**src/rtl/verifla_pkg.sv**
```systemverilog
// Shared definitions for the VeriFLA run-trigger arbitration logic.
package verifla_pkg;

  typedef enum logic [1:0] {
    ST_IDLE      = 2'b00,
    ST_WAIT_BUSY = 2'b01,
    ST_WAIT_DONE = 2'b10
  } state_e;

  localparam int unsigned DEFAULT_TIMEOUT = 255;

endpackage

```
**src/rtl/req_pulse_of_verifla.sv**
```systemverilog
// Level-to-single-pulse converter: one registered pulse per assertion of req.
module req_pulse_of_verifla (
  input  logic clk,
  input  logic reset,
  input  logic req,
  output logic pulse
);

  logic armed_q, armed_d;
  logic pulse_q, pulse_d;

  always_comb begin
    pulse_d = req & ~armed_q;
    armed_d = req;
  end

  always_ff @(posedge clk) begin
    if (reset) begin
      armed_q <= 1'b0;
      pulse_q <= 1'b0;
    end else begin
      armed_q <= armed_d;
      pulse_q <= pulse_d;
    end
  end

  assign pulse = pulse_q;

endmodule

```
**src/rtl/run_arbiter_of_verifla.sv**
```systemverilog
// Round-robin arbiter sharing the logic-analyser run trigger among NREQ requesters,
// tracking the monitor's busy handshake through to done or timeout.
module run_arbiter_of_verifla
  import verifla_pkg::*;
#(
  parameter int unsigned NREQ    = 2,
  parameter int unsigned TO_W    = 8,
  parameter int unsigned TIMEOUT = DEFAULT_TIMEOUT
) (
  input  logic                     clk,
  input  logic                     reset,
  input  logic [NREQ-1:0]          req,
  input  logic                     la_busy,
  output logic                     run,
  output logic                     grant_valid,
  output logic [$clog2(NREQ)-1:0]  grant_id,
  output logic                     done,
  output logic                     timeout_err,
  output logic [NREQ-1:0]          pending
);

  localparam int unsigned IDW = $clog2(NREQ);

  logic [NREQ-1:0] pulse;

  for (genvar i = 0; i < NREQ; i++) begin : g_pulse
    req_pulse_of_verifla u_pulse (
      .clk   (clk),
      .reset (reset),
      .req   (req[i]),
      .pulse (pulse[i])
    );
  end

  state_e          state_q, state_d;
  logic [NREQ-1:0] pending_q, pending_d, grant_clr;
  logic [IDW-1:0]  rr_ptr_q, rr_ptr_d;
  logic [IDW-1:0]  grant_id_q, grant_id_d;
  logic [TO_W-1:0] to_cnt_q, to_cnt_d;
  logic            run_q, run_d;
  logic            grant_valid_q, grant_valid_d;
  logic            done_q, done_d;
  logic            timeout_err_q, timeout_err_d;

  logic [IDW-1:0]  pick_idx;
  logic            pick_found;
  int unsigned     cand;

  // Scan starts just past the last winner; wrap by subtraction keeps it divider-free.
  always_comb begin
    pick_found = 1'b0;
    pick_idx   = '0;
    cand       = 0;
    for (int unsigned k = 1; k <= NREQ; k++) begin
      cand = 32'(rr_ptr_q) + k;
      if (cand >= NREQ) cand = cand - NREQ;
      if (!pick_found && pending_q[cand[IDW-1:0]]) begin
        pick_found = 1'b1;
        pick_idx   = cand[IDW-1:0];
      end
    end
  end

  always_comb begin
    state_d       = state_q;
    rr_ptr_d      = rr_ptr_q;
    grant_id_d    = grant_id_q;
    grant_valid_d = grant_valid_q;
    to_cnt_d      = to_cnt_q;
    run_d         = 1'b0;
    done_d        = 1'b0;
    timeout_err_d = 1'b0;
    grant_clr     = '0;

    case (state_q)
      ST_IDLE: begin
        if (pick_found && !la_busy) begin
          run_d               = 1'b1;
          grant_valid_d       = 1'b1;
          grant_id_d          = pick_idx;
          rr_ptr_d            = pick_idx;
          grant_clr[pick_idx] = 1'b1;
          to_cnt_d            = '0;
          state_d             = ST_WAIT_BUSY;
        end
      end
      ST_WAIT_BUSY: begin
        if (la_busy) begin
          state_d = ST_WAIT_DONE;
        end else if (to_cnt_q == TO_W'(TIMEOUT - 1)) begin
          timeout_err_d = 1'b1;
          grant_valid_d = 1'b0;
          state_d       = ST_IDLE;
        end else begin
          to_cnt_d = to_cnt_q + 1'b1;
        end
      end
      ST_WAIT_DONE: begin
        if (!la_busy) begin
          done_d        = 1'b1;
          grant_valid_d = 1'b0;
          state_d       = ST_IDLE;
        end
      end
      default: begin
        grant_valid_d = 1'b0;
        state_d       = ST_IDLE;
      end
    endcase

    // A fresh pulse on the bit being granted this cycle stays pending.
    pending_d = (pending_q & ~grant_clr) | pulse;
  end

  always_ff @(posedge clk) begin
    if (reset) begin
      state_q       <= ST_IDLE;
      pending_q     <= '0;
      rr_ptr_q      <= IDW'(NREQ - 1);
      grant_id_q    <= '0;
      grant_valid_q <= 1'b0;
      to_cnt_q      <= '0;
      run_q         <= 1'b0;
      done_q        <= 1'b0;
      timeout_err_q <= 1'b0;
    end else begin
      state_q       <= state_d;
      pending_q     <= pending_d;
      rr_ptr_q      <= rr_ptr_d;
      grant_id_q    <= grant_id_d;
      grant_valid_q <= grant_valid_d;
      to_cnt_q      <= to_cnt_d;
      run_q         <= run_d;
      done_q        <= done_d;
      timeout_err_q <= timeout_err_d;
    end
  end

  assign run         = run_q;
  assign grant_valid = grant_valid_q;
  assign grant_id    = grant_id_q;
  assign done        = done_q;
  assign timeout_err = timeout_err_q;
  assign pending     = pending_q;

endmodule
```
**config.mk**
```make
export PLATFORM = asap7
export DESIGN_NAME = run_arbiter_of_verifla
export DESIGN_NICKNAME = d
export VERILOG_FILES = /design/src/rtl/verifla_pkg.sv /design/src/rtl/req_pulse_of_verifla.sv /design/src/rtl/run_arbiter_of_verifla.sv
export SDC_FILE = /design/constraint.sdc
export NUM_CORES = 1
export LEC_CHECK = 0
export BUFFER_PORTS_ARGS = -buffer_cell BUFx4_ASAP7_75t_R
export CORE_MARGIN = 1
export CORE_UTILIZATION = 55
export CORNER = TC
export CTS_CLUSTER_SIZE = 14
export DETAILED_ROUTE_END_ITERATION = 10
export HOLD_SLACK_MARGIN = 10.0
export PLACE_DENSITY = 0.73
export SYNTH_ARGS = -nofsm -noshare
export SYNTH_HDL_FRONTEND = slang
export SYNTH_SLANG_ARGS = --single-unit
export TNS_END_PERCENT = 50
```
**constraint.sdc**
```tcl
# times in ps, capacitances in fF
create_clock -name clk -period 670 [get_ports clk]
set_input_delay 201 -clock clk [delete_from_list [all_inputs] [get_ports clk]]
set_output_delay 201 -clock clk [all_outputs]
set_load 1 [all_outputs]
```
### Yosys cells after proc, flatten, opt, wreduce, memory -nomap -nowiden

Index checks and enable logic that the tools add are counted.
W data, S select, Z words.

| word-level totals | value |
|---|---|
| bits in registers | 22 |
| bits of input ports | 5 |
| output and inout port bits | 7 |
| word-level logic and storage cells | 88 |

| operators by class | value |
|---|---|
| add/sub/neg operators | 5 |
| order comparisons | 6 |
| eq/ne operators | 9 |
| mux-type cells | 31 |
| bitwise gates (word level) | 10 |
| reduce and logical (&&, ||, !) cells | 14 |

Operators by type and width:

| kind | number |
|---|---|
| $mux W8 | 3 |
| $mux W1 | 18 |
| $pmux W8 S2 | 1 |
| $mux W2 | 6 |
| $ne A2 B2 Y1 const B | 5 |
| $add A8 B1 Y8 const B | 1 |
| $eq A8 B8 Y1 const B | 1 |
| $reduce_and A4 Y1 | 2 |
| $lt A1 B2 Y1 const B | 3 |
| $pmux W2 S3 | 1 |
| $not A1 Y1 | 5 |
| $reduce_or A2 Y1 | 2 |
| $add A1 B2 Y3 const B | 1 |
| $ge A3 B2 Y1 const B | 1 |
| $logic_and A1 B1 Y1 | 3 |
| $ne A3 B3 Y1 const B | 1 |
| $pmux W1 S3 | 1 |
| $reduce_and A3 Y1 | 1 |
| $reduce_or A3 Y1 | 1 |
| $add A1 B1 Y2 const B | 1 |
| $and A1 B1 Y1 | 2 |
| $and A2 B2 Y2 | 1 |
| $eq A2 B1 Y1 const B | 1 |
| $eq A2 B2 Y1 const B | 1 |
| other kinds (10) | 12 |

### Logic depth before layout (Yosys ltp)

Gate-level depths: netlist (run 1).

| depth | value |
|---|---|
| depth in word-level cells | 18 |
| depth in mapped cells | 4 |
| mapped depth without buffers | 4 |

### By module

From an unflattened synthesis (run 1), not the netlist that was laid out.

| unflattened totals | value |
|---|---|
| cell total of the unflattened synthesis | 122 |
| area, all modules | 15.003 µm² |

By module, submodules not included:

| module | instances | cells an instance | area an instance (µm²) | seq. area each (µm²) |
|---|---|---|---|---|
| run_arbiter_of_verifla | 1 | 110 | 13.253 | 5.249 |
| req_pulse_of_verifla | 2 | 6 | 0.875 | 0.583 |

### Least setup slack after synthesis (run 1)

OpenSTA, ideal clock, no wires.

| timing | value |
|---|---|
| path type | input to register |
| from | input la_busy |
| to | register to_cnt_q[2] |
| library setup time | 16.9 ps |
| arrival | 311.5 ps |
| data required time | 653.1 ps |
| setup slack | 341.6 ps |
| stages | 3 |
| path buffers | 0 |
| cell sequence | OR5x1 > XOR2x2 > AND2x2 |

| between the ends | value |
|---|---|
| word-level cells in the longest chain between the ends | 4 |
| elaborated cells on any way between the ends | 5 |
| those cells by class | eq/ne: 2; reduce/logical: 3 |

RTL lines:

| what | line | RTL |
|---|---|---|
| start: declaration | run_arbiter_of_verifla.sv:13 | `input logic la_busy,` |
| $logic_not A1 Y1 | -- |  |
| $logic_and A1 B1 Y1 | run_arbiter_of_verifla.sv:77 | `if (pick_found && !la_busy) begin` |
| $ne A2 B2 Y1 (no source line) | -- |  |
| $reduce_and A4 Y1 (no source line) * | -- |  |
| end signal: assignment | run_arbiter_of_verifla.sv:132 | `to_cnt_q <= to_cnt_d;` |
| end: declaration | run_arbiter_of_verifla.sv:39 | `logic [TO_W-1:0] to_cnt_q, to_cnt_d;` |

Every way passes the cells marked *; elsewhere a longest branch is shown, timed or not.
A chain may end at the register's enable or synchronous reset.

### Worst setup path in the final report (run 1)

| timing | value |
|---|---|
| from | register pending_q[1], in the netlist pending[1] |
| to | output pending[1] |

RTL lines:

| what | line | RTL |
|---|---|---|
| start: declaration | run_arbiter_of_verifla.sv:36 | `logic [NREQ-1:0] pending_q, pending_d, grant_clr;` |
| start signal: assignment | run_arbiter_of_verifla.sv:128 | `pending_q <= pending_d;` |
| end: declaration | run_arbiter_of_verifla.sv:19 | `output logic [NREQ-1:0] pending` |

No word-level cell between the ends.

==> results.md, run 1 <==
* Flop2flop setup slack at slightly above 400 ps
* Core footprint at 24.41 um^2
* Syn nets at ~110
* Routability cong. at 0.4904
* Internal Power at about 52 uW
* Worst path cell trace: INVx1 -> BUFx4
* Max_cap viols at 0
* Multi-input combinational cell area at 6.940 um^2
* Post-synthesis simple-gate area fraction at between 30% and 40%
* Largest net degree at the start of global routing at 14
* Hold buffer count at cts at 0
* Cell taking the most area after synthesis: DFFHQNx1
* Syn Area/Cell at ~0.13 um^2
* Antenna viol nets, final at 0
* Detailed placement HPWL at around 160 um
* Starting density of the core at around 58%
* Clk buf depth at 2
* Flops & latches, synth at 22
* Root Driver: BUFx2
* Filler cells at approximately 130
* Slew of the pin with the lowest slew margin at 59.54 ps
* N_diodes at 0
* Sw Pwr at roughly 16 uW
* Starting DRT DRC Count at between 40 and 50
* Share of cells above drive strength 1 at around 28%
* Switching part of the total at ~24%
* Setup TNS at 0 ps
* Setup Crit Path Kind: reg -> out
* Post-route DRC at 0
* Complex-gate fraction of the synthesized area at between 10% and 20%
* Critical Path AT at ~170 ps
* Die Ht at 7.068 um
* Combinational Power Share at between 10% and 20%
* Row count at 18
* Port Buf Inserts at 11
* Clock slew at reported path FFs at 36 ps
* Largest family of logic cells by synthesized area: simple AND/OR/NAND/NOR gates
* Relative slew slack at between 80 and 90%
* Seq/Total Area, Yosys at 45.41%
* Crit share post-route at approximately 56%
* FMAX at 2.666 GHz
* IR drop worst, VDD at ~2.6 mV
* Final #Nets at roughly 130
* R2R cell count at 4
* Hold path start: g_pulse[1].u_pulse.pulse
* Post-DR vias/cell at about 6.0
* R2R Path End: to_cnt_q[4]
* CP Capture Type: primary output
* Hold slack at 47.62 ps
* CTS sink count at 22
* CTS resizes at 0
* Number of H-tree levels at 1
* WHS Endpoint: pending[1]
* Post-route minimum period at around 380 ps
* Die ar. at 49.96 um^2
* Asr flop ratio synth at 0%
* Leak Pwr at ~14 nW
* DR vias at 936
* Pwr/cell area at 4112 mW/mm^2
* IO Count at 12
* CP peak stage delay at ~68 ps
* Total number of yosys warnings at 1
* Synth top area cells: DFFHQNx1 45%, AND3x1 5.6%, INVx1 5.0%
* Mapped Area at around 14 um^2
* Status: finished, final reports clean
* First-pass GRT wire length at ~360 um
* Number of global-route vias before repair at a little under 900
* Die width at 7.068 um
* Layout area overhead at 17.23%
* Worst clock skew at roughly 4.3 ps
* Hold Path Class: reg -> reg
* Synth unique cells at 26
* Routed WL at between 200 and 250 um
* Dpl cell area at approximately 16 um^2
* Reg power frac at between 60% and 70%
* CTS tree: done
* Clock power share at between 20 and 30%
* Ys flop type: DFFHQNx1
* Flip-flop and latch area at 6.415 um^2
* Count leader, synth: DFFHQNx1
* Critical path startpoint: pending[1]
* RSZ-0062 raised after global routing: no
* Slew Limit Fails at 0
* Synth Instances at about 110
* Hold Crit Depth at 1
* Initial DRT Pass Iterations at 2
* Clk Latency, worst-skew pair at between 40 and 50 ps
* R2r startpoint: to_cnt_q[0]
* Routed WL per cell at 1.321 um
* Fin area at ~17 um^2
* Req. time, crit path at about 470 ps
* Synth top area share at 45.41%
* Slowest-stage cell, CP: DFFHQNx1
* Grt total ovfl at 0
* Commonest cells in the synthesized netlist: 22 x DFFHQNx1, 16 x INVx1, 9 x AND3x1, 7 x NOR2x1, 7 x OR3x1
* Final Hold Vio Count at 0
* Startpoint Class: flip-flop
* Inserted Clock Buffers at 3
* Crit path max fanout at 4
* Adder-cell share of the synthesized area at 0%
* Postcts setup bufs at 0
* Xor-xnor portion of the synthesized cell area at under 10%
* Setup Viol. Count Final at 0
* Global Route Usage Sum at between 5 and 6%
==> routing by layer <==
layer / global-route usage [%] / vias to the layer above / routed length (um)
M7: 0 / - / 0
M6: 0 / 0 / 0
M5: 1.365 / 0 / 4
M4: 3.088 / 7 / 18
M3: 10.33 / 39 / 96
M2: 12.89 / 493 / 86
M1: - / 397 / -
==> final cells by class <==
type / count / area share (%)
multi-input combinational: 67 / 41.90
timing repair buffer: 11 / 6.778
clock buffer: 4 / 2.025
inverter: 16 / 4.225
tap: 36 / 6.338
sequential: 22 / 38.73
==> sequential cells by signal (all words and copies together), names as in the netlist <==
| register | cells |
|---|---|
| pending | 2 |
| grant_valid | 1 |
| grant_id | 1 |
| done | 1 |
| rr_ptr_q | 1 |
| run | 1 |
| g_pulse.u_pulse.pulse | 2 |
| state_q | 2 |
| timeout_err | 1 |
| g_pulse.u_pulse.armed_q | 2 |
| to_cnt_q | 8 |
==> worst max path at each step <==
stage | cells after the start | end
6_report | 2 | pending[1]
5_1_grt | 2 | pending[1]
4_1_cts | 2 | pending[1]
3_5_place_dp | 4 | to_cnt_q[2]
3_3_place_gp | 4 | to_cnt_q[2]
2_1_floorplan | 3 | to_cnt_q[2]
==> cells in the final DEF (no fill, tap or decap), drive strengths merged <==
cell / count
XOR2: 3
BUF: 15
OR2: 1
AO221: 1
NOR2: 7
AO21: 2
OA21: 3
INV: 16
AND4: 1
OAI21: 5
AND5: 1
OA211: 1
AOI21: 3
AOI22: 1
DFFHQN: 22
OA33: 1
OR4: 6
OAI22: 1
OR5: 3
OR3: 7
NAND2: 3
AND3: 10
AND2: 7
==> worst max-delay path: cells and delay by family (launching register included) <==
family	cells	cell delay, ps
buffers and inverters	2	59
DFF	1	68
==> power by group through the flow <==
stage / Combinational, mW / Sequential [mW] / Clock [mW]
finish: 0.00807 / 0.0414 / 0.0186
global route: 0.00850 / 0.0415 / 0.0197
CTS: 0.00810 / 0.0414 / 0.0189
detailed placement: 0.00809 / 0.0431 / 0
global placement: 0.00801 / 0.0431 / 0
floorplan: 0.00580 / 0.0430 / 0
==> cell families after synthesis <==
| kind of cell | Yosys count |
|---|---|
| AO/OA/AOI/OAI | 18 |
| XOR/XNOR | 3 |
| buffers and inverters | 17 |
| flip-flops | 22 |
| AND/OR/NAND/NOR | 46 |
==> stage by stage <==
stage	power (mW)	worst slack, ps	utilization (%)	cells
global placement	0.05115	309.0	66.49	152
global route	0.06972	287.6	67.86	156
CTS	0.06839	293.6	67.86	156
floorplan	0.04879	341.6	-	106
detailed placement	0.05124	307.7	66.49	152
finish	0.06811	295.0	67.86	156
Power figures use the tool's default switching activity.
==> run 2: changes to the inputs <==
--- a/config.mk
+++ b/config.mk
@@ -7,12 +7,12 @@
 export LEC_CHECK = 0
 export BUFFER_PORTS_ARGS = -buffer_cell BUFx4_ASAP7_75t_R
 export CORE_MARGIN = 1
-export CORE_UTILIZATION = 55
+export CORE_UTILIZATION = 51
 export CORNER = TC
 export CTS_CLUSTER_SIZE = 14
 export DETAILED_ROUTE_END_ITERATION = 10
 export HOLD_SLACK_MARGIN = 10.0
-export PLACE_DENSITY = 0.73
+export PLACE_DENSITY = 0.71
 export SYNTH_ARGS = -nofsm -noshare
 export SYNTH_HDL_FRONTEND = slang
 export SYNTH_SLANG_ARGS = --single-unit
==> constraint.sdc (replaced) <==
# times in ps, capacitances in fF
create_clock -name clk -period 300 [get_ports clk]
set_input_delay 90 -clock clk [delete_from_list [all_inputs] [get_ports clk]]
set_output_delay 90 -clock clk [all_outputs]
set_load 1 [all_outputs]
==> results.md, run 2 (synthesized netlist as in run 1, its figures left out) <==
* Hold Path Class: reg -> reg
* Flip-flop and latch area at between 6 and 7 um^2
* Final Hold Vio Count at 0
* Relative slew slack at between 80% and 90%
* Post-route minimum period at 268.2 ps
* Startpoint Class: flip-flop
* CTS sink count at 22
* Leak Pwr at between 10 and 15 nW
* Switching part of the total at 26.16%
* Largest net degree at the start of global routing at 14
* Inserted Clock Buffers at 3
* Critical Path AT at 178 ps
* Max layer used: M5
* Filler cells at 144
* Row count at 19
* R2r startpoint: to_cnt_q[2]
* R2R cell count at 4
* Antenna viol nets, final at 0
* CTS resizes at 0
* RSZ-0062 raised after global routing: no
* CTS tree: done
* Fin area at around 17 um^2
* Fin worst setup slack at ~32 ps
* Crit path max fanout at 4
* Post-route DRC at 0
* Clk buf depth at 2
* Number of global-route vias before repair at 886
* Dpl cell area at around 16 um^2
* Reg with most FFs: to_cnt_q
* Slowest-stage cell, CP: DFFHQNx1
* Sw Pwr at between 30 and 40 uW
* Layout area overhead at 17.34%
* Setup Viol. Count Final at 0
* Pwr/cell area at approximately 9000 mW/mm^2
* Detailed placement HPWL at around 160 um
* Crit share post-route at approximately nine tenths
* Hold slack at approximately 47 ps
* Die width at around 7.3 um
* Internal Power at between 100 and 150 uW
* Number of H-tree levels at 1
* Share of cells above drive strength 1 at roughly 28%
* Routability cong. at roughly 0.49
* Combinational Power Share at roughly an eighth
* Grt total ovfl at 0
* Cell family with most CP delay: flip-flops
* Clock slew at reported path FFs at 40 ps
* First-pass GRT wire length at between 300 and 400 um
* DR vias at just under 1k
* Starting DRT DRC Count at 71
* Hold buffer count at cts at 0
* Routed WL at roughly 210 um
* Req. time, crit path at between 200 and 250 ps
* Starting density of the core at 53.12%
* Hold Crit Depth at 1
* Setup Crit Path Kind: reg -> out
* Setup TNS at 0 ps
* CP peak stage delay at between 60 and 70 ps
* Clock power share at a little over a quarter
* Global Route Usage Sum at 5.499%
* Postcts setup bufs at 0
* Slew Limit Fails at 0
* Core footprint at roughly 27 um^2
* Final #Nets at 126
* Worst clock skew at between 5 and 6 ps
* Hold path start: g_pulse[1].u_pulse.pulse
* Most frequent cells in the layout: 22 x DFFHQNx1, 16 x INVx1, 11 x BUFx4
* Routed WL per cell at roughly 1.3 um
* DR WL M3 at 98 um
* DR WL M4 at 17 um
* Flop2flop setup slack at roughly 40 ps
* Layout Cells excl Fill at 158
* Final Util at 62.34%
* Slew of the pin with the lowest slew margin at between 60 and 70 ps
* Post-DR vias/cell at slightly above 6
* WHS Endpoint: pending[1]
* CP Capture Type: primary output
* Overall power at 149.7 uW
* Pre-CTS setup slack at 46.75 ps
* Max_cap viols at 0
* Die Ht at approximately 7.3 um
* Port Buf Inserts at 11
* Reg power frac at 61.7%
* Clk Latency, worst-skew pair at ~49 ps
* IO Count at 12
* Commonest non-fill, non-tap cell in the layout: DFFHQNx1
* Initial DRT Pass Iterations at 4
* N_diodes at 0
* CP Buf/Inv Count at 2
* Root Driver: BUFx2
* IR drop worst, VDD at slightly above 4 mV
* FMAX at approximately 3.7 GHz
* Worst path cell trace: INVx1 -> BUFx4
* Die ar. at around 53 um^2
* M2 WL at between 80 and 90 um
* Number of flip-flops in the largest register at 8
* Multi-input combinational cell area at 6.940 um^2
* Status: finished, final reports clean
* # placed instances at ~150
* R2R Path End: to_cnt_q[4]
-- run 2: cell types whose count changed in the layout (fill, tap and decap cells not counted), sizes merged --
cell  previous run  this run
BUF             15        14
INV             16        17
-- run 2: worst max path at each step --
stage | end | depth (start not counted) | from | slack (ps)
after floorplan | to_cnt_q[4] | 4 | to_cnt_q[2] | 59
after global placement | to_cnt_q[4] | 4 | to_cnt_q[0] | 50
after detailed placement | to_cnt_q[2] | 4 | la_busy | 47
after CTS | pending[1] | 2 | pending[1] | 31
after global routing | pending[1] | 2 | pending[1] | 25
final | pending[1] | 2 | pending[1] | 32
-- run 2: layout make-up --
| class | instances | area share, % |
|---|---|---|
| clock buffers | 3 | 1.319 |
| repair buffers | 11 | 6.772 |
| inverters | 16 | 4.222 |
| flip-flops and latches | 22 | 38.70 |
| clock inverters | 1 | 0.4398 |
| multi-input cells | 67 | 41.86 |
| well taps | 38 | 6.684 |
-- run 2: routing by layer --
| layer | track usage (%) | vias up |
|---|---|---|
| M7 | 0 | - |
| M6 | 0 | 0 |
| M5 | 2.658 | 0 |
| M4 | 2.437 | 11 |
| M3 | 9.803 | 50 |
| M2 | 12.29 | 527 |
| M1 | - | 397 |
-- run 2: power by group through the flow --
stage	clock network, mW	logic, mW	registers [mW]
floorplan	0	0.0129	0.0960
global placement	0	0.0179	0.0963
detailed placement	0	0.0181	0.0963
CTS	0.0403	0.0181	0.0924
global route	0.0422	0.0190	0.0926
finish	0.0392	0.0181	0.0924
-- run 2: worst reg2reg max path: cells and delay by family, from the launching register on --
kind / cells / stage delay, ps
xor+xnor: 1 / 42
flops: 1 / 77
simple gates: 3 / 130
==> run 3: changes to the inputs <==
--- a/config.mk
+++ b/config.mk
@@ -6,13 +6,15 @@
 export NUM_CORES = 1
 export LEC_CHECK = 0
 export BUFFER_PORTS_ARGS = -buffer_cell BUFx4_ASAP7_75t_R
+export CORE_ASPECT_RATIO = 1.2
 export CORE_MARGIN = 1
 export CORE_UTILIZATION = 51
 export CORNER = TC
 export CTS_CLUSTER_SIZE = 14
 export DETAILED_ROUTE_END_ITERATION = 10
 export HOLD_SLACK_MARGIN = 10.0
-export PLACE_DENSITY = 0.71
+export PLACE_DENSITY_LB_ADDON = 0.25
+export SKIP_CTS_REPAIR_TIMING = 1
 export SYNTH_ARGS = -nofsm -noshare
 export SYNTH_HDL_FRONTEND = slang
 export SYNTH_SLANG_ARGS = --single-unit
==> results.md, run 3 (synthesized netlist as in run 1, its figures left out) <==
* Post-DR vias/cell at 5.957
* M2 WL at about 76 um
* Number of flip-flops in the largest register at 8
* Starting density of the core at roughly 52%
* RSZ-0062 raised after global routing: no
* Grt M4 use at 1.504%
* Critical path startpoint: pending[1]
* Switching part of the total at about a quarter
* Status: finished, final reports clean
* Clk buf depth at 2
* Slew Limit Fails at 0
* Number of global-route vias before repair at 890
* Most frequent cells in the layout: 22 x DFFHQNx1, 16 x INVx1, 11 x BUFx4
* Hold Path Class: reg -> reg
* Routing usage on M2 at a little under an eighth
* Commonest non-fill, non-tap cell in the layout: DFFHQNx1
* Routability cong. at around 0.48
* Worst setup path endpoint: pending[1]
* DR WL M3 at about 110 um
* R2r startpoint: to_cnt_q[2]
* Die width at roughly 6.8 um
* R2R Path End: to_cnt_q[4]
* DR WL M4 at ~15 um
* Sw Pwr at ~38 uW
* FMAX at ~3.8 GHz
* Port Buf Inserts at 11
* Crit share post-route at 88.51%
* Final Util at ~62%
* Routed WL at 212 um
* Largest net degree at the start of global routing at 14
* Req. time, crit path at roughly 210 ps
* Global Route Usage Sum at 5.575%
* Reg power frac at between 60% and 70%
* Clock power share at 27.7%
* Worst clock skew at between 4 and 5 ps
* Leak Pwr at between 10 and 15 nW
* Setup Viol. Count Final at 0
* Row count at 21
* Worst path cell trace: INVx1 -> BUFx4
* IR drop worst, VDD at 3.979 mV
* Startpoint Class: flip-flop
* Crit path max fanout at 4
* Inserted Clock Buffers at 3
* Initial DRT Pass Iterations at 2
* Critical Path AT at between 150 and 200 ps
* Detailed placement HPWL at between 150 and 200 um
* Die Ht at 7.765 um
* Clock slew at reported path FFs at 36 ps
* Number of H-tree levels at 1
* IO Count at 12
* Antenna viol nets, final at 0
* Internal Power at 115.2 uW
* Post-route minimum period at 265.5 ps
* Relative slew slack at about four fifths
* Slowest-stage cell, CP: DFFHQNx1
* R2R cell count at 4
* CP peak stage delay at 69 ps
* CTS sink count at 22
* Final Hold Vio Count at 0
* Core footprint at approximately 27 um^2
* Flop2flop setup slack at approximately 42 ps
* Clk Latency, worst-skew pair at just under 50 ps
* Filler cells at ~150
* Layout area overhead at 18.47%
* N_diodes at 0
* GRT Max-Usage Layer: M2
* CTS tree: done
* Root Driver: BUFx2
* Grt total ovfl at 0
* Max_cap viols at 0
* Pwr/cell area at approximately 9100 mW/mm^2
* Setup Crit Path Kind: reg -> out
* Reg with most FFs: to_cnt_q
* CP Capture Type: primary output
* M3 usage at between 10% and 20%
* Routed WL per cell at 1.309 um
* First-pass GRT wire length at 370 um
* DR vias at about 970
* Die ar. at about 53 um^2
* Post-route DRC at 0
* Share of cells above drive strength 1 at between 20 and 30%
* Final #Nets at about 130
* Slew of the pin with the lowest slew margin at 61.39 ps
* Combinational Power Share at between 10% and 20%
* Starting DRT DRC Count at 44
* Setup TNS at 0 ps
## run 3: changes by cell type in the layout (fill, tap and decap cells not counted)
cell    before  now
BUFx4f       0    1
INVx3        1    0
## run 3: worst min path at each step
stage / startpoint / endpoint / slack (ps) / cells past startpoint
floorplan: g_pulse[1].u_pulse.pulse / pending[1] / 48 / 1
global placement: g_pulse[0].u_pulse.pulse / pending[0] / 48 / 1
detailed placement: g_pulse[0].u_pulse.pulse / pending[0] / 49 / 1
CTS: g_pulse[0].u_pulse.armed_q / g_pulse[0].u_pulse.pulse / 48 / 1
global route: g_pulse[1].u_pulse.pulse / pending[1] / 50 / 1
finish: g_pulse[0].u_pulse.armed_q / g_pulse[0].u_pulse.pulse / 47 / 1
## run 3: final cells by class
cell class | instances | area [um^2] | area share (%)
repair buffers | 11 | 1.123 | 6.707
well taps | 42 | 1.225 | 7.317
inverters | 16 | 0.6998 | 4.181
clock buffers | 4 | 0.3353 | 2.003
flip-flops and latches | 22 | 6.415 | 38.33
multi-input cells | 67 | 6.940 | 41.46
## run 3: power groups by stage
stage / clock network (mW) / logic (mW) / registers (mW)
floorplan: 0 / 0.0129 / 0.0960
global placement: 0 / 0.0180 / 0.0963
detailed placement: 0 / 0.0181 / 0.0964
CTS: 0.0435 / 0.0182 / 0.0925
global route: 0.0458 / 0.0190 / 0.0927
finish: 0.0424 / 0.0181 / 0.0925
## run 3: critical path: cells and delay by family (launching register included)
family                 cells  cell delay, ps
buffers and inverters      2              58
flip-flops                 1              69
## run 3: metal layers
layer  share of wire, %  vias to the layer above
M3                   52                       59
M1                    -                      397
M4                  7.1                       15
M6                    0                        0
M7                    0                        -
M2                   36                      494
M5                  4.2                        0
## run 3: through the flow
stage,power [mW],setup slack [ps],hold WS (ps),cell area (um^2),instances
2_1_floorplan,0.1090,59.48,48.05,14.13,106
3_3_place_gp,0.1143,50.31,48.23,16.40,158
3_5_place_dp,0.1145,48.07,49.04,16.40,158
4_1_cts,0.1541,33.37,47.51,16.74,162
5_1_grt,0.1575,26.87,50.03,16.74,162
6_report,0.1530,34.48,47.41,16.74,162
